<file path="src/rtl/audio_voice_if.sv">
// Register-write bus and voice outputs between the CPU side and the voice scheduler.
interface audio_voice_if #(
    parameter int NUM_CH = 4
);
    localparam int AW = $clog2(NUM_CH) + 2;

    logic                   wr_en;
    logic [AW-1:0]          wr_addr;
    logic [7:0]             wr_data;
    logic [NUM_CH*16-1:0]   freq_out;
    logic [NUM_CH*4-1:0]    vol_out;
    logic [NUM_CH-1:0]      active;
    logic                   frame_tick;

    modport master (
        output wr_en, wr_addr, wr_data,
        input  freq_out, vol_out, active, frame_tick
    );

    modport slave (
        input  wr_en, wr_addr, wr_data,
        output freq_out, vol_out, active, frame_tick
    );
endinterface

</file>
<file path="src/rtl/audio_voice_scheduler.sv">
// Per-voice frequency/envelope registers with a frame-tick driven duration and
// linear volume-decay envelope for a bank of square-wave channels.
module audio_voice_lane (
    input  logic        clk_1mhz,
    input  logic        rst,
    input  logic        tick,
    input  logic        wr_sel,
    input  logic [1:0]  wr_reg,
    input  logic [7:0]  wr_data,
    output logic [15:0] freq,
    output logic [3:0]  vol,
    output logic        active
);
    logic [7:0] shadow_lo, dur_cnt;
    logic [3:0] vol_init, decay_rate, vol_cur, decay_cnt;

    always_ff @(posedge clk_1mhz or posedge rst) begin
        if (rst) begin
            freq       <= '0;
            shadow_lo  <= '0;
            vol_init   <= '0;
            decay_rate <= '0;
            vol_cur    <= '0;
            decay_cnt  <= '0;
            dur_cnt    <= '0;
            active     <= 1'b0;
        end else begin
            if (wr_sel) begin
                case (wr_reg)
                    2'd0:    shadow_lo <= wr_data;
                    2'd1:    freq <= {wr_data, shadow_lo};
                    2'd2:    {vol_init, decay_rate} <= wr_data;
                    default: ;
                endcase
            end

            // KEYON owns the voice on its edge; the tick is dropped for this channel.
            if (wr_sel && wr_reg == 2'd3) begin
                if (wr_data == 8'h00 || vol_init == 4'd0) begin
                    active  <= 1'b0;
                    vol_cur <= '0;
                end else begin
                    active    <= 1'b1;
                    vol_cur   <= vol_init;
                    decay_cnt <= decay_rate;
                    dur_cnt   <= wr_data;
                end
            end else if (tick && active) begin
                if (dur_cnt == 8'h01) begin
                    active  <= 1'b0;
                    vol_cur <= '0;
                end else begin
                    if (dur_cnt != 8'hFF && dur_cnt != 8'h00)
                        dur_cnt <= dur_cnt - 8'd1;
                    if (decay_rate != 4'd0) begin
                        if (decay_cnt == 4'd1) begin
                            decay_cnt <= decay_rate;
                            if (vol_cur != 4'd0) vol_cur <= vol_cur - 4'd1;
                            if (vol_cur <= 4'd1) active <= 1'b0;
                        end else if (decay_cnt != 4'd0) begin
                            decay_cnt <= decay_cnt - 4'd1;
                        end
                    end
                end
            end
        end
    end

    assign vol = active ? vol_cur : 4'd0;
endmodule

module audio_voice_scheduler #(
    parameter int NUM_CH   = 4,
    parameter int TICK_DIV = 16667
) (
    input  logic                clk_1mhz,
    input  logic                rst,
    audio_voice_if.slave        bus
);
    localparam int CW = $clog2(NUM_CH);
    localparam int PW = $clog2(TICK_DIV);
    localparam logic [PW-1:0] PRESC_LAST = PW'(TICK_DIV - 1);

    logic [PW-1:0]              presc;
    logic                       frame_tick;
    logic [NUM_CH-1:0][15:0]    freq_a;
    logic [NUM_CH-1:0][3:0]     vol_a;
    logic [NUM_CH-1:0]          active_a;
    logic [CW-1:0]              wr_ch;

    // frame_tick is high in the cycle right after the prescaler wrap cycle.
    always_ff @(posedge clk_1mhz or posedge rst) begin
        if (rst) begin
            presc      <= '0;
            frame_tick <= 1'b0;
        end else begin
            presc      <= (presc == PRESC_LAST) ? '0 : presc + 1'b1;
            frame_tick <= (presc == PRESC_LAST);
        end
    end

    assign wr_ch = bus.wr_addr[CW+1:2];

    for (genvar i = 0; i < NUM_CH; i++) begin : g_lane
        audio_voice_lane u_lane (
            .clk_1mhz (clk_1mhz),
            .rst      (rst),
            .tick     (frame_tick),
            .wr_sel   (bus.wr_en && wr_ch == CW'(i)),
            .wr_reg   (bus.wr_addr[1:0]),
            .wr_data  (bus.wr_data),
            .freq     (freq_a[i]),
            .vol      (vol_a[i]),
            .active   (active_a[i])
        );
    end

    assign bus.freq_out   = freq_a;
    assign bus.vol_out    = vol_a;
    assign bus.active     = active_a;
    assign bus.frame_tick = frame_tick;
endmodule

</file>
<file path="src/flat_wrapper.sv">
// flat-port wrapper written by rule: the top's interface ports become plain ports
module audio_voice_scheduler_flat 
#(
    parameter int NUM_CH   = 4,
    parameter int TICK_DIV = 16667
)
  (clk_1mhz, rst, bus_wr_en, bus_wr_addr, bus_wr_data, bus_freq_out, bus_vol_out, bus_active, bus_frame_tick);
  audio_voice_if #(.NUM_CH(NUM_CH)) bus_i ();
  input  logic clk_1mhz;
  input  logic rst;
  input wire logic [$bits(bus_i.wr_en)-1:0] bus_wr_en;
  input wire logic [$bits(bus_i.wr_addr)-1:0] bus_wr_addr;
  input wire logic [$bits(bus_i.wr_data)-1:0] bus_wr_data;
  output wire logic [$bits(bus_i.freq_out)-1:0] bus_freq_out;
  output wire logic [$bits(bus_i.vol_out)-1:0] bus_vol_out;
  output wire logic [$bits(bus_i.active)-1:0] bus_active;
  output wire logic [$bits(bus_i.frame_tick)-1:0] bus_frame_tick;
  assign bus_i.wr_en = bus_wr_en;
  assign bus_i.wr_addr = bus_wr_addr;
  assign bus_i.wr_data = bus_wr_data;
  assign bus_freq_out = bus_i.freq_out;
  assign bus_vol_out = bus_i.vol_out;
  assign bus_active = bus_i.active;
  assign bus_frame_tick = bus_i.frame_tick;
  audio_voice_scheduler #(.NUM_CH(NUM_CH), .TICK_DIV(TICK_DIV)) u_core (.clk_1mhz(clk_1mhz), .rst(rst), .bus(bus_i));
endmodule
</file>
<file path="config.mk">
export PLATFORM = asap7
export DESIGN_NAME = audio_voice_scheduler_flat
export DESIGN_NICKNAME = d
export VERILOG_FILES = /design/src/rtl/audio_voice_if.sv /design/src/rtl/audio_voice_scheduler.sv /design/src/flat_wrapper.sv
export SDC_FILE = /design/constraint.sdc
export NUM_CORES = 1
export LEC_CHECK = 0
export BUFFER_PORTS_ARGS = -buffer_cell BUFx2_ASAP7_75t_R
export CAP_MARGIN = 10
export CORE_MARGIN = 1.2
export CORE_UTILIZATION = 50
export CORNER = TC
export DETAILED_ROUTE_END_ITERATION = 16
export PLACE_DENSITY = 0.76
export RECOVER_POWER = 25
export SLEW_MARGIN = 20
export SYNTH_ARGS = -nofsm -noshare
export SYNTH_HDL_FRONTEND = slang
export SYNTH_SLANG_ARGS = --single-unit
</file>
<file path="constraint.sdc">
# times in ps, capacitances in fF
create_clock -name clk_1mhz -period 880 [get_ports clk_1mhz]
set_clock_uncertainty 20 [all_clocks]
set_input_delay 176 -clock clk_1mhz [delete_from_list [all_inputs] [get_ports clk_1mhz]]
set_output_delay 176 -clock clk_1mhz [all_outputs]
set_load 1 [all_outputs]
</file>
**Word level (Yosys, flattened, before mapping)**

Index checks and enable logic that the tools add are counted.

- Word-level logic and storage cells: 290
- Input bits: 15
- Register bits after elaboration: 212

- Reductions and logical operators: 103
- Add/sub/neg operators: 13
- Multiplexer cells: 109
- Equality and inequality tests: 27
- Magnitude comparators: 4

Operators with widths:

| cell | count |
|---|---|
| 2-to-1 mux 4 bit | 60 |
| 2-to-1 mux 8 bit | 20 |
| nonzero test 3 bit | 20 |
| AND reduction 4 bit | 12 |
| nonzero test 4 bit | 12 |
| == test 8 x 1 -> 1 bit, second input constant | 4 |
| inequality test 8 bit, second input constant | 4 |
| nonzero test 8 bit | 4 |
| subtractor 4 x 1 -> 4 bit, second input constant | 8 |
| subtractor 8 x 1 -> 8 bit, second input constant | 4 |
| 2-to-1 mux 1 bit | 28 |
| AND reduction 2 bit | 12 |
| nonzero test 2 bit | 12 |
| AND reduction 5 bit | 4 |
| == test 4 x 1 -> 1 bit, second input constant | 4 |
| less-or-equal comparator 4 x 1 -> 1 bit, second input constant | 4 |
| logical AND 1 bit | 16 |
| zero test 4 bit | 4 |
| inequality test 2 bit, second input constant | 8 |
| adder 15 x 1 -> 15 bit, second input constant | 1 |
| == test 15 bit, second input constant | 1 |
| 2-to-1 mux 15 bit | 1 |
| == test 2 bit, second input constant | 4 |
| zero test 8 bit | 1 |
| 3 further kinds | 8 |

**Longest topological paths before layout**

Gate-level depths: netlist of the first run.

- Depth in word-level cells: 7
- Depth in mapped cells: 9
- Mapped depth without buffers: 6

**By module**

From an unflattened synthesis of the first run, not the netlist that was laid out.

- Cell total of the unflattened synthesis: 1200
- Area total of the unflattened synthesis: 171.957 um^2

By module, submodules not included:

| module | sequential area each (um^2) | instances | cells each | area each (um^2) |
|---|---|---|---|---|
| audio_voice_lane | 18.575 | 4 | 282 | 40.139 |
| audio_voice_scheduler | 6.065 | 1 | 72 | 11.402 |

**Worst setup path after synthesis of the first run**

OpenSTA, ideal clock, no wires.

- Path type: input -> register
- Start point: in bus_wr_addr[0]
- End point: reg u_core.g_lane[1].u_lane.dur_cnt[3]
- Setup slack: 415.0 ps
- Cell stages on the path: 8
- Arrival time: 417.7 ps
- Data required time: 832.7 ps
- Path through: BUFx3 NAND2x1 OR4x1 OR3x1 BUFx2 AOI22x1 OAI21x1 OAI22x1

- Cells in the longest elaborated chain, start to end: 4

Ends and longest elaborated chain:

| element | line | RTL |
|---|---|---|
| start, declared | flat_wrapper.sv:12 | `input wire logic [$bits(bus_i.wr_addr)-1:0] bus_wr_addr;` |
| == test 2 bit (*) | audio_voice_scheduler.sv:38 | `if (wr_sel && wr_reg == 2'd3) begin` |
| logical AND 1 bit (*) | audio_voice_scheduler.sv:38 |  |
| inequality test 2 bit (no source line) / nonzero test 2 bit (equally long branches) | -- |  |
| AND reduction 4 bit (no source line) | -- |  |
| end signal, assigned | audio_voice_scheduler.sv:46 | `dur_cnt <= wr_data;` |
| end signal, assigned | audio_voice_scheduler.sv:54 | `dur_cnt <= dur_cnt - 8'd1;` |
| end, declared | audio_voice_scheduler.sv:14 | `logic [7:0] shadow_lo, dur_cnt;` |

Every way passes the cells marked *; elsewhere a longest branch is shown, timed or not.
A chain may end at the register's enable or synchronous reset.

**Final worst setup path of the first run**

- Start point: in bus_wr_addr[2]
- End point: reg u_core.g_lane[0].u_lane.dur_cnt[4]

- Cells in the longest elaborated chain, start to end: 5

Ends and longest elaborated chain:

| element | line | RTL |
|---|---|---|
| zero test 2 bit (*) | audio_voice_scheduler.sv:109 | `.wr_sel (bus.wr_en && wr_ch == CW'(i)),` |
| logical AND 1 bit (*) | audio_voice_scheduler.sv:109 |  |
| logical AND 1 bit (*) | audio_voice_scheduler.sv:38 |  |
| inequality test 2 bit (no source line) / nonzero test 2 bit (equally long branches) | -- |  |
| AND reduction 4 bit (no source line) | -- |  |
| end signal, assigned | audio_voice_scheduler.sv:46 |  |
| end signal, assigned | audio_voice_scheduler.sv:54 |  |
| end, declared | audio_voice_scheduler.sv:14 |  |

Marked as above.

==> results of run 1 <==
-- worst max-delay path: stages --
cell and delay [ps]:
BUFx2 33, INVx1 34, AND5x1 95, AO21x1 66, AO221x1 79, OR2x2 36
AO32x1 24
-- registers in the layout, summed over array words and instances (netlist names) --
| register | flops |
|---|---|
| u_core.bus.frame_tick | 1 |
| u_core.g_lane.u_lane.active | 4 |
| u_core.g_lane.u_lane.decay_cnt | 16 |
| u_core.g_lane.u_lane.decay_rate | 16 |
| u_core.g_lane.u_lane.dur_cnt | 32 |
| u_core.g_lane.u_lane.freq | 64 |
| u_core.g_lane.u_lane.shadow_lo | 32 |
| u_core.g_lane.u_lane.vol_cur | 16 |
| u_core.g_lane.u_lane.vol_init | 16 |
| u_core.presc | 15 |
-- routing by layer --
metal | up-vias | wire [um] | GRT usage [%] | share of wire (%)
M7 | - | 0 | 0 | 0
M6 | 0 | 0 | 0 | 0
M5 | 2 | 89 | 1.74 | 2.6
M4 | 80 | 374 | 2.21 | 11
M3 | 736 | 1670 | 19.0 | 49
M2 | 6625 | 1260 | 23.3 | 37
M1 | 4205 | - | - | -
-- layout make-up --
| cell class | instances | area (um2) | area share [%] |
|---|---|---|---|
| clock buffer | 44 | 6.95 | 3.71 |
| inverter | 129 | 5.64 | 3.01 |
| tie | 212 | 9.27 | 4.94 |
| multi-input combinational | 725 | 73.5 | 39.2 |
| sequential | 212 | 80.4 | 42.8 |
| timing repair buffer | 104 | 7.96 | 4.24 |
| tap | 132 | 3.85 | 2.05 |
| clock inverter | 1 | 0.0729 | 0.0389 |
-- stage by stage --
step	hold WS, ps	cells
floorplan	37.4	1360
CTS	40.7	1556
detailed placement	41.0	1511
finish	41.3	1559
global route	43.1	1559
global placement	40.5	1511
-- layout by cell type (no fill, tap or decap), types with 2 or more instances in the layout --
master	synthesis	final
DFFASRHQNx1	212	212
TIEHIx1	1	212
OA21x2	160	160
NAND2x1	152	152
INVx1	129	129
BUFx2	78	110
AO21x1	55	55
NOR2x1	39	39
OR2x2	34	34
AND4x1	33	33
BUFx8	0	31
OAI21x1	30	30
OR4x1	25	25
AND3x1	25	25
OR3x1	24	24
AOI21x1	20	20
AND2x2	20	20
AO22x1	18	18
OAI22x1	15	15
AO32x1	12	12
AND5x1	11	11
AOI22x1	11	11
XOR2x2	8	8
OA22x2	6	6
OA211x2	6	6
XNOR2x2	6	6
NAND3x1	4	4
OR5x1	4	4
AO221x1	3	3
BUFx4	0	3
BUFx24	0	2
-- where the power goes --
part / switching, mW / internal, mW
clock network: 0.101 / 0.149
registers: 0.0596 / 0.334
logic: 0.0966 / 0.119
total: 0.258 / 0.602
-- path summary, 6_finish.rpt --
check,cells after the start,end,start
worst max register to register,6,u_core.g_lane[0].u_lane.dur_cnt[4]$_DFFE_PP0P_,u_core.g_lane[0].u_lane.dur_cnt[4]$_DFFE_PP0P_
min in group asynchronous,2,u_core.g_lane[3].u_lane.freq[11]$_DFFE_PP0P_,rst
worst max-delay path,7,u_core.g_lane[0].u_lane.dur_cnt[4]$_DFFE_PP0P_,bus_wr_addr[2]
worst min register to register,1,u_core.g_lane[3].u_lane.dur_cnt[5]$_DFFE_PP0P_,u_core.g_lane[3].u_lane.dur_cnt[5]$_DFFE_PP0P_
worst min-delay path,1,u_core.g_lane[3].u_lane.dur_cnt[5]$_DFFE_PP0P_,u_core.g_lane[3].u_lane.dur_cnt[5]$_DFFE_PP0P_
max in group asynchronous,4,u_core.g_lane[2].u_lane.freq[0]$_DFFE_PP0P_,rst
-- cells by family (layout without fill, tap and decap cells) --
| group | count (synthesis) | count (layout) | synth area share [%] |
|---|---|---|---|
| flip-flops | 212 | 212 | 48.5 |
| buffers and inverters | 211 | 278 | 7.05 |
| other | 1 | 212 | 0.0264 |
| AND/OR/NAND/NOR | 371 | 371 | 20.6 |
| AO/OA/AOI/OAI | 339 | 339 | 22.4 |
| XOR/XNOR | 15 | 15 | 1.46 |
==> impl_metrics.yaml, run 1 <==
layout:
  n_fill_cell: 1623
  nets: 1425
  fin_util_pct: 58.0
  area_delta_synth_final_pct: 13.3
  n_antenna_cell: 0
  post-route-cell-area_um2: 188
  drive_above_1_share_pct: 27.4
die:
  std_cell_rows: 66
  core-area_um2: 323
  die_w_um: 20.6
  initial_core_util_pct: 51.2
  dieArea_um2: 424
  io_pins: 100
  chipHeight_um: 20.6
sta:
  rsz0062_at_grt: "false"
  setup_viol: 0
  finalHoldViolCount: 0
  setup_tns_ps: 0
  maxSlewViolCount: 0
  min_period_over_period_pct: 55.9
  worstMarginPinSlew_ps: 227
  setup_ws_ps: 388
  clock.fmax_mhz: 2030
  relSlewSlack_pct: 29.0
  min_period_ps: 492
clock_tree:
  clk_pin_slew_ps: 15
  cts_setup_buffers: 0
  clkSinkCount: 212
  clk_path_buf_depth: 3
  cts_made_buffers: 26
  cts_tree: "built"
  cts_max_level: 1
  root_buffer: "BUFx4"
  clk_latency_ps: 102
  hold_buffers: 0
  post_cts_resized: 0
placement:
  place_hpwl_mm: 2.24
  gp_congestion: 0.568
  dp_worst_setup_slack_ps: 297
  port_buffers: 99
  post_dp_cell_area_um2: 180
yosys:
  synthFlopType: "DFFASRHQNx1"
  mappedNetlistArea_um2: 166
  synth_common_cells: "DFFASRHQNx1 (212), OA21x2 (160), NAND2x1 (152)"
  synthCells: 1149
  yosysTopAreaCellShare_pct: 48.5
  seq_area_frac_synth_pct: 48.5
  synth_most_common_cell: "DFFASRHQNx1"
  synthTopCellsByArea: "DFFASRHQNx1 (49%), OA21x2 (9.9%), NAND2x1 (8.0%)"
  yosysUniqueCellTypes: 33
  ys_ff_latch: 212
  yosysWarnings: 1
  async_reset_ff_share_pct: 100
  synth_top_area_cell: "DFFASRHQNx1"
  syn_area_per_cell_um2: 0.144
critical_path:
  cp_max_fo: 17
  critPathKind: "in2reg"
  crit_path_end_kind: "flip-flop"
  cp-start-kind: "input pin"
  arrival_ps: 548
  reg2reg_setup_slack_ps: 484
  required_ps: 936
detailed_routing:
  drtIter0Drc: 390
  vias_per_cell: 7.47
  antenna_left: 0
  avgRoutedWirePerCell_um: 2.18
  num_vias: 11600
  firstDrtPassIters: 4
  drc_errors: 0
  wl_mm: 3.39
min_path:
  min_path_type: "reg2reg"
global_route:
  track_usage_pct: 9.44
  grt_pass1_wl_mm: 5.36
  grt_pass1_vias: 10200
  overflow: 0
  grt_max_degree: 114
pwr:
  leakage_nw: 134
  power_density_nw_per_um2: 4580
  peakVddDrop_mv: 1.25
  power_mw: 0.860
run_status:
  outcome: "complete, no violations"
run:
  cap_violations: 0
Note: power is estimated with default switching activity, not from simulation.
==> run 2: changes to the inputs <==
--- a/config.mk
+++ b/config.mk
@@ -5,6 +5,7 @@
 export SDC_FILE = /design/constraint.sdc
 export NUM_CORES = 1
 export LEC_CHECK = 0
+export ABC_AREA = 1
 export BUFFER_PORTS_ARGS = -buffer_cell BUFx2_ASAP7_75t_R
 export CAP_MARGIN = 10
 export CORE_MARGIN = 1.2
==> constraint.sdc (replaced) <==
# times in ps, capacitances in fF
create_clock -name clk_1mhz -period 458 [get_ports clk_1mhz]
set_clock_uncertainty 20 [all_clocks]
set_input_delay 91.6 -clock clk_1mhz [delete_from_list [all_inputs] [get_ports clk_1mhz]]
set_output_delay 91.6 -clock clk_1mhz [all_outputs]
set_load 1 [all_outputs]
==> impl_metrics.yaml, run 2 <==
layout:
  nets: 1676
  final-seq-area_um2: 80.4
  post-route-cell-area_um2: 209
  largest_register: "u_core.g_lane.u_lane.freq"
  n_antenna_cell: 0
  n_fill_cell: 1905
  largest_reg_flops: 64
  finalNonFillerCells: 1818
  mostFrequentLayoutCell: "NOR2x1"
  mostFrequentLayoutCells: "NOR2x1 (219), DFFASRHQNx1 (212), TIEHIx1 (212)"
  area_delta_synth_final_pct: 13.4
  top_regs: "u_core.g_lane.u_lane.freq (64), u_core.g_lane.u_lane.dur_cnt (32), u_core.g_lane.u_lane.shadow_lo (32)"
  multi_input_area_um2: 89.5
  drive_above_1_share_pct: 19.0
critical_path:
  max_stage_delay_ps: 88
  cp-endpoint: "bus_active[1]"
  rr_endpoint: "u_core.g_lane[0].u_lane.dur_cnt[5]$_DFFE_PP0P_"
  critPathBufInv: 2
  cp-startpoint: "u_core.g_lane[1].u_lane.active$_DFFE_PP0P_"
  worst-path-stages: 2
  reg2reg_setup_slack_ps: 110
  r2r_start: "u_core.g_lane[0].u_lane.dur_cnt[0]$_DFFE_PP0P_"
  critPathKind: "reg2out"
  required_ps: 346
  worstRegToRegCells: 8
  path_delay_family: "flip-flops"
  arrival_ps: 246
  cp-start-kind: "flip-flop"
  crit_chain: "INVx1, BUFx2"
  cp_max_fo: 6
  critPathSlowestCell: "DFFASRHQNx1"
  crit_path_end_kind: "output port"
clock_tree:
  hold_buffers: 1
  cts_setup_buffers: 0
  cts_tree: "built"
  cts_max_level: 1
  clk_path_buf_depth: 3
  clk_pin_slew_ps: 16
  clk_latency_ps: 101
  post_cts_resized: 0
  root_buffer: "BUFx4"
  clkSinkCount: 212
  cts_made_buffers: 27
global_route:
  grt_pass1_vias: 11400
  overflow: 0
  grt_pass1_wl_mm: 5.78
  grt_max_degree: 90
  track_usage_pct: 9.38
yosys:
  synthCells: 1361
  synth_most_common_cell: "NOR2x1"
  synthFlopType: "DFFASRHQNx1"
  synth_common_cells: "NOR2x1 (219), DFFASRHQNx1 (212), INVx1 (202)"
  synthTopCellsByArea: "DFFASRHQNx1 (44%), NOR2x1 (10%), OAI21x1 (7.1%)"
  synth_top_area_cell: "DFFASRHQNx1"
  yosysUniqueCellTypes: 35
  syn_area_per_cell_um2: 0.136
  ys_ff_latch: 212
  mappedNetlistArea_um2: 185
  async_reset_ff_share_pct: 100
  yosysWarnings: 1
  yosysTopAreaCellShare_pct: 43.6
  seq_area_frac_synth_pct: 43.6
detailed_routing:
  num_vias: 12300
  drt-m2-wl_mm: 1.35
  wl_mm: 3.62
  avgRoutedWirePerCell_um: 1.99
  drtIter0Drc: 279
  antenna_left: 0
  dr_wl_m3_mm: 1.83
  drc_errors: 0
  dr_wl_m4_um: 351
  top_layer: "M5"
  vias_per_cell: 6.78
  firstDrtPassIters: 4
pwr:
  power.share.sequential_pct: 35.6
  p_comb_share_pct: 45.1
  switching_share_pct: 39.1
  power_density_nw_per_um2: 12000
  leakage_nw: 137
  peakVddDrop_mv: 3.12
  p_clk_share_pct: 19.3
  switchingPower_mw: 0.985
  cellInternalPower_mw: 1.53
die:
  chipHeight_um: 21.6
  dieArea_um2: 467
  core-area_um2: 361
  initial_core_util_pct: 51.1
  die_w_um: 21.6
  std_cell_rows: 70
  io_pins: 100
sta:
  rsz0062_at_grt: "false"
  min_period_over_period_pct: 78.1
  clock.fmax_mhz: 2800
  setup_viol: 0
  min_period_ps: 358
  finalHoldViolCount: 0
  maxSlewViolCount: 90
  relSlewSlack_pct: -39.1
  worstMarginPinSlew_ps: 445
  setup_tns_ps: 0
run:
  cap_violations: 0
run_status:
  outcome: "complete, but fails checks"
  violations: "max-slew violations"
placement:
  port_buffers: 99
  post_dp_cell_area_um2: 202
  place_hpwl_mm: 2.62
  place_inst: 1771
  gp_congestion: 0.575
min_path:
  min_path_type: "in2reg"
==> run 2: cell type report <==
type	instances	area share, %
timing repair buffer	125	4.60
clock inverter	3	0.125
sequential	212	38.4
tie	212	4.43
multi-input combinational	874	42.8
clock buffer	43	3.29
inverter	209	4.45
tap	140	1.95
==> run 2: through the flow <==
stage | setup WS (ps) | hold WS [ps] | total power [mW] | util, %
floorplan | 63.8 | 38.6 | 1.88 | -
global placement | 54.5 | 40.9 | 2.03 | 56.0
detailed placement | 52.2 | 42.7 | 2.04 | 56.0
CTS | 96.6 | 12.8 | 2.53 | 58.0
global route | 86.8 | 24.5 | 2.62 | 57.9
finish | 100 | 28.9 | 2.52 | 57.9
==> run 2: worst register-to-register path, stage by stage, from the launching register on <==
cell,delay (ps)
DFFASRHQNx1,80
NAND2x1,41
NOR2x1,44
NAND2x1,32
OAI21x1,18
OAI21x1,20
BUFx3,36
NAND3x1,19
NAND2x1,18
==> run 2: how the worst min path moves through the flow <==
stage,end,slack [ps],depth (start not counted),start
global placement,u_core.presc[12]$_DFF_PP0_,41,1,u_core.presc[12]$_DFF_PP0_
CTS,u_core.g_lane[1].u_lane.freq[3]$_DFFE_PP0P_,13,3,rst
floorplan,u_core.presc[12]$_DFF_PP0_,39,1,u_core.presc[12]$_DFF_PP0_
global route,u_core.g_lane[2].u_lane.freq[10]$_DFFE_PP0P_,24,3,bus_wr_data[2]
detailed placement,u_core.presc[12]$_DFF_PP0_,43,1,u_core.presc[12]$_DFF_PP0_
finish,u_core.g_lane[1].u_lane.decay_rate[2]$_DFFE_PP0P_,29,3,bus_wr_data[2]
==> run 2: kinds of logic (layout without fill, tap and decap cells) <==
group / count (synthesis) / after routing / share of synthesized area (%)
AOI/OAI and AO/OA: 352 / 352 / 20.4
buffers and inverters: 274 / 380 / 7.93
xor gates and xnor gates: 34 / 34 / 2.96
other: 1 / 212 / 0.0237
and+or+nand+nor: 488 / 488 / 25.1
DFF: 212 / 212 / 43.6
==> run 2: layer usage <==
| layer | GRT usage [%] | vias to the layer above |
|---|---|---|
| M1 | - | 4670 |
| M2 | 22.6 | 6940 |
| M3 | 19.8 | 626 |
| M4 | 1.93 | 97 |
| M5 | 1.35 | 0 |
| M6 | 0 | 0 |
| M7 | 0 | - |
==> run 2: power groups by stage <==
stage / Combinational, mW / Clock [mW] / Sequential, mW
detailed placement: 1.14 / 0 / 0.906
global placement: 1.12 / 0 / 0.904
CTS: 1.14 / 0.490 / 0.897
finish: 1.14 / 0.487 / 0.897
floorplan: 1.00 / 0 / 0.874
global route: 1.20 / 0.510 / 0.910
==> run 3: changes to the inputs <==
--- a/config.mk
+++ b/config.mk
@@ -5,14 +5,14 @@
 export SDC_FILE = /design/constraint.sdc
 export NUM_CORES = 1
 export LEC_CHECK = 0
-export ABC_AREA = 1
+export ABC_AREA = 0
 export BUFFER_PORTS_ARGS = -buffer_cell BUFx2_ASAP7_75t_R
 export CAP_MARGIN = 10
 export CORE_MARGIN = 1.2
 export CORE_UTILIZATION = 50
 export CORNER = TC
 export DETAILED_ROUTE_END_ITERATION = 16
-export PLACE_DENSITY = 0.76
+export PLACE_DENSITY = 0.79
 export RECOVER_POWER = 25
 export SLEW_MARGIN = 20
 export SYNTH_ARGS = -nofsm -noshare
==> constraint.sdc (replaced) <==
# times in ps, capacitances in fF
create_clock -name clk_1mhz -period 300 [get_ports clk_1mhz]
set_clock_uncertainty 20 [all_clocks]
set_input_delay 60 -clock clk_1mhz [delete_from_list [all_inputs] [get_ports clk_1mhz]]
set_output_delay 60 -clock clk_1mhz [all_outputs]
set_load 1 [all_outputs]
==> impl_metrics.yaml, run 3 (synthesized netlist as in run 1, its figures left out) <==
run_status:
  outcome: "complete, but fails checks"
  violations: "negative setup slack"
sta:
  finalHoldViolCount: 0
  timing.hold.ws_ps: 7.56
  relSlewSlack_pct: 11.0
  setup_viol: 21
  setup_ws_ps: -11.9
  min_period_over_period_pct: 104
  clock.fmax_mhz: 3210
  worstMarginPinSlew_ps: 285
  maxSlewViolCount: 0
  min_period_ps: 312
  rsz0062_at_grt: "true"
global_route:
  grt_pass1_vias: 11500
  grt_max_degree: 31
  overflow: 0
  track_usage_pct: 10.2
  grt_pass1_wl_mm: 5.80
detailed_routing:
  wl_mm: 3.64
  firstDrtPassIters: 4
  drc_errors: 0
  drtIter0Drc: 299
  avgRoutedWirePerCell_um: 2.06
  vias_per_cell: 7.06
  num_vias: 12500
  antenna_left: 0
pwr:
  power_mw: 2.69
  power_density_nw_per_um2: 12800
  leakage_nw: 177
  peakVddDrop_mv: 4.38
clock_tree:
  cts_max_level: 1
  cts_tree: "built"
  cts_made_buffers: 26
  clk_path_buf_depth: 3
  clk_latency_ps: 99
  root_buffer: "BUFx4"
  clk_pin_slew_ps: 15
  clkSinkCount: 212
critical_path:
  required_ps: 362
  crit_chain: "OR5x1, OR5x1, OR4x1, OR3x1, XNOR2x1, AND2x2"
  arrival_ps: 374
  critPathMostFrequentCell: "OR5x1"
  cp-start-kind: "flip-flop"
  crit_path_end_kind: "flip-flop"
  critPathSlowestCell: "DFFASRHQNx1"
  max_stage_delay_ps: 60
  cp_max_fo: 2
  critPathKind: "reg2reg"
placement:
  place_hpwl_mm: 2.52
  dp_worst_setup_slack_ps: -43.5
  gp_congestion: 0.585
  place_inst: 1683
  port_buffers: 99
die:
  std_cell_rows: 66
  initial_core_util_pct: 51.2
  io_pins: 100
  chipHeight_um: 20.6
  core-area_um2: 323
  dieArea_um2: 424
  die_w_um: 20.6
layout:
  largest_register: "u_core.g_lane.u_lane.freq"
  fin_util_pct: 64.8
  n_antenna_cell: 0
  largest_reg_flops: 64
  finalNonFillerCells: 1770
  mostFrequentLayoutCells: "DFFASRHQNx1 (212), TIEHIx1 (212), BUFx3 (194)"
  nets: 1634
  top_regs: "u_core.g_lane.u_lane.freq (64), u_core.g_lane.u_lane.dur_cnt (32), u_core.g_lane.u_lane.shadow_lo (32)"
  area_delta_synth_final_pct: 26.6
  drive_above_1_share_pct: 38.8
run:
  cap_violations: 0
min_path:
  min_path_type: "in2reg"
[run 3: changes by cell type in the layout (fill, tap and decap cells not counted), sizes merged, moves of 24 or more]
| cell | change |
|---|---|
| OR4 | +24 |
| OR2 | +32 |
| AND4 | +24 |
| BUF | +191 |
| AO21 | -71 |
| INV | -82 |
| OAI21 | -83 |
| NOR2 | -184 |
| OA21 | +118 |
[run 3: stage by stage]
stage	instance area, um2	TNS (ps)
after floorplan	177	-466
after CTS	208	-126
after detailed placement	197	-1668
after global routing	210	-375
after global placement	197	-1505
final	210	-98.0
[run 3: cell type report]
cell class	instances	area [um2]
clock buffers	46	7.44
clock inverters	1	0.0729
fillers	1602	114
inverters	129	5.82
multi-input cells	725	74.8
flip-flops and latches	212	80.4
well taps	132	3.85
tie cells	212	9.27
repair buffers	313	27.9
[run 3: per-layer routing]
layer  track usage, %  wire [um]
M7                  0          0
M6                  0          0
M5               1.93        106
M4               1.87        471
M3               21.2       1840
M2               24.6       1220
[run 3: power by group]
| group | switching, mW | internal (mW) | total [mW] |
|---|---|---|---|
| clock | 0.299 | 0.470 | 0.769 |
| sequential | 0.123 | 0.978 | 1.10 |
| combinational | 0.364 | 0.452 | 0.816 |
[run 3: repair_timing]
item	in CTS	in global routing
resized for setup	36	16
setup buffers	22	13
setup endpoints to repair	49	49
hold buffers	4	1
pin swaps	18	14
hold endpoints to repair	42	1
[run 3: critical path: cells and delay by family (launching register included)]
kind / cells / cell delay [ps]
AND/OR/NAND/NOR: 5 / 202
flip-flops: 1 / 60
XOR/XNOR: 1 / 14
[run 3: final timing paths]
path	start	to	slack, ps	cells after the start
max	u_core.presc[1]$_DFF_PP0_	u_core.presc[14]$_DFF_PP0_	-12	6
min	bus_wr_data[6]	u_core.g_lane[2].u_lane.shadow_lo[6]$_DFFE_PP0P_	8	3
max reg2reg	u_core.presc[1]$_DFF_PP0_	u_core.presc[14]$_DFF_PP0_	-12	6
min reg2reg	u_core.g_lane[1].u_lane.shadow_lo[6]$_DFFE_PP0P_	u_core.g_lane[1].u_lane.freq[6]$_DFFE_PP0P_	49	2
max in group asynchronous	rst	u_core.presc[12]$_DFF_PP0_	43	6
min in group asynchronous	rst	u_core.g_lane[1].u_lane.dur_cnt[3]$_DFFE_PP0P_	67	5
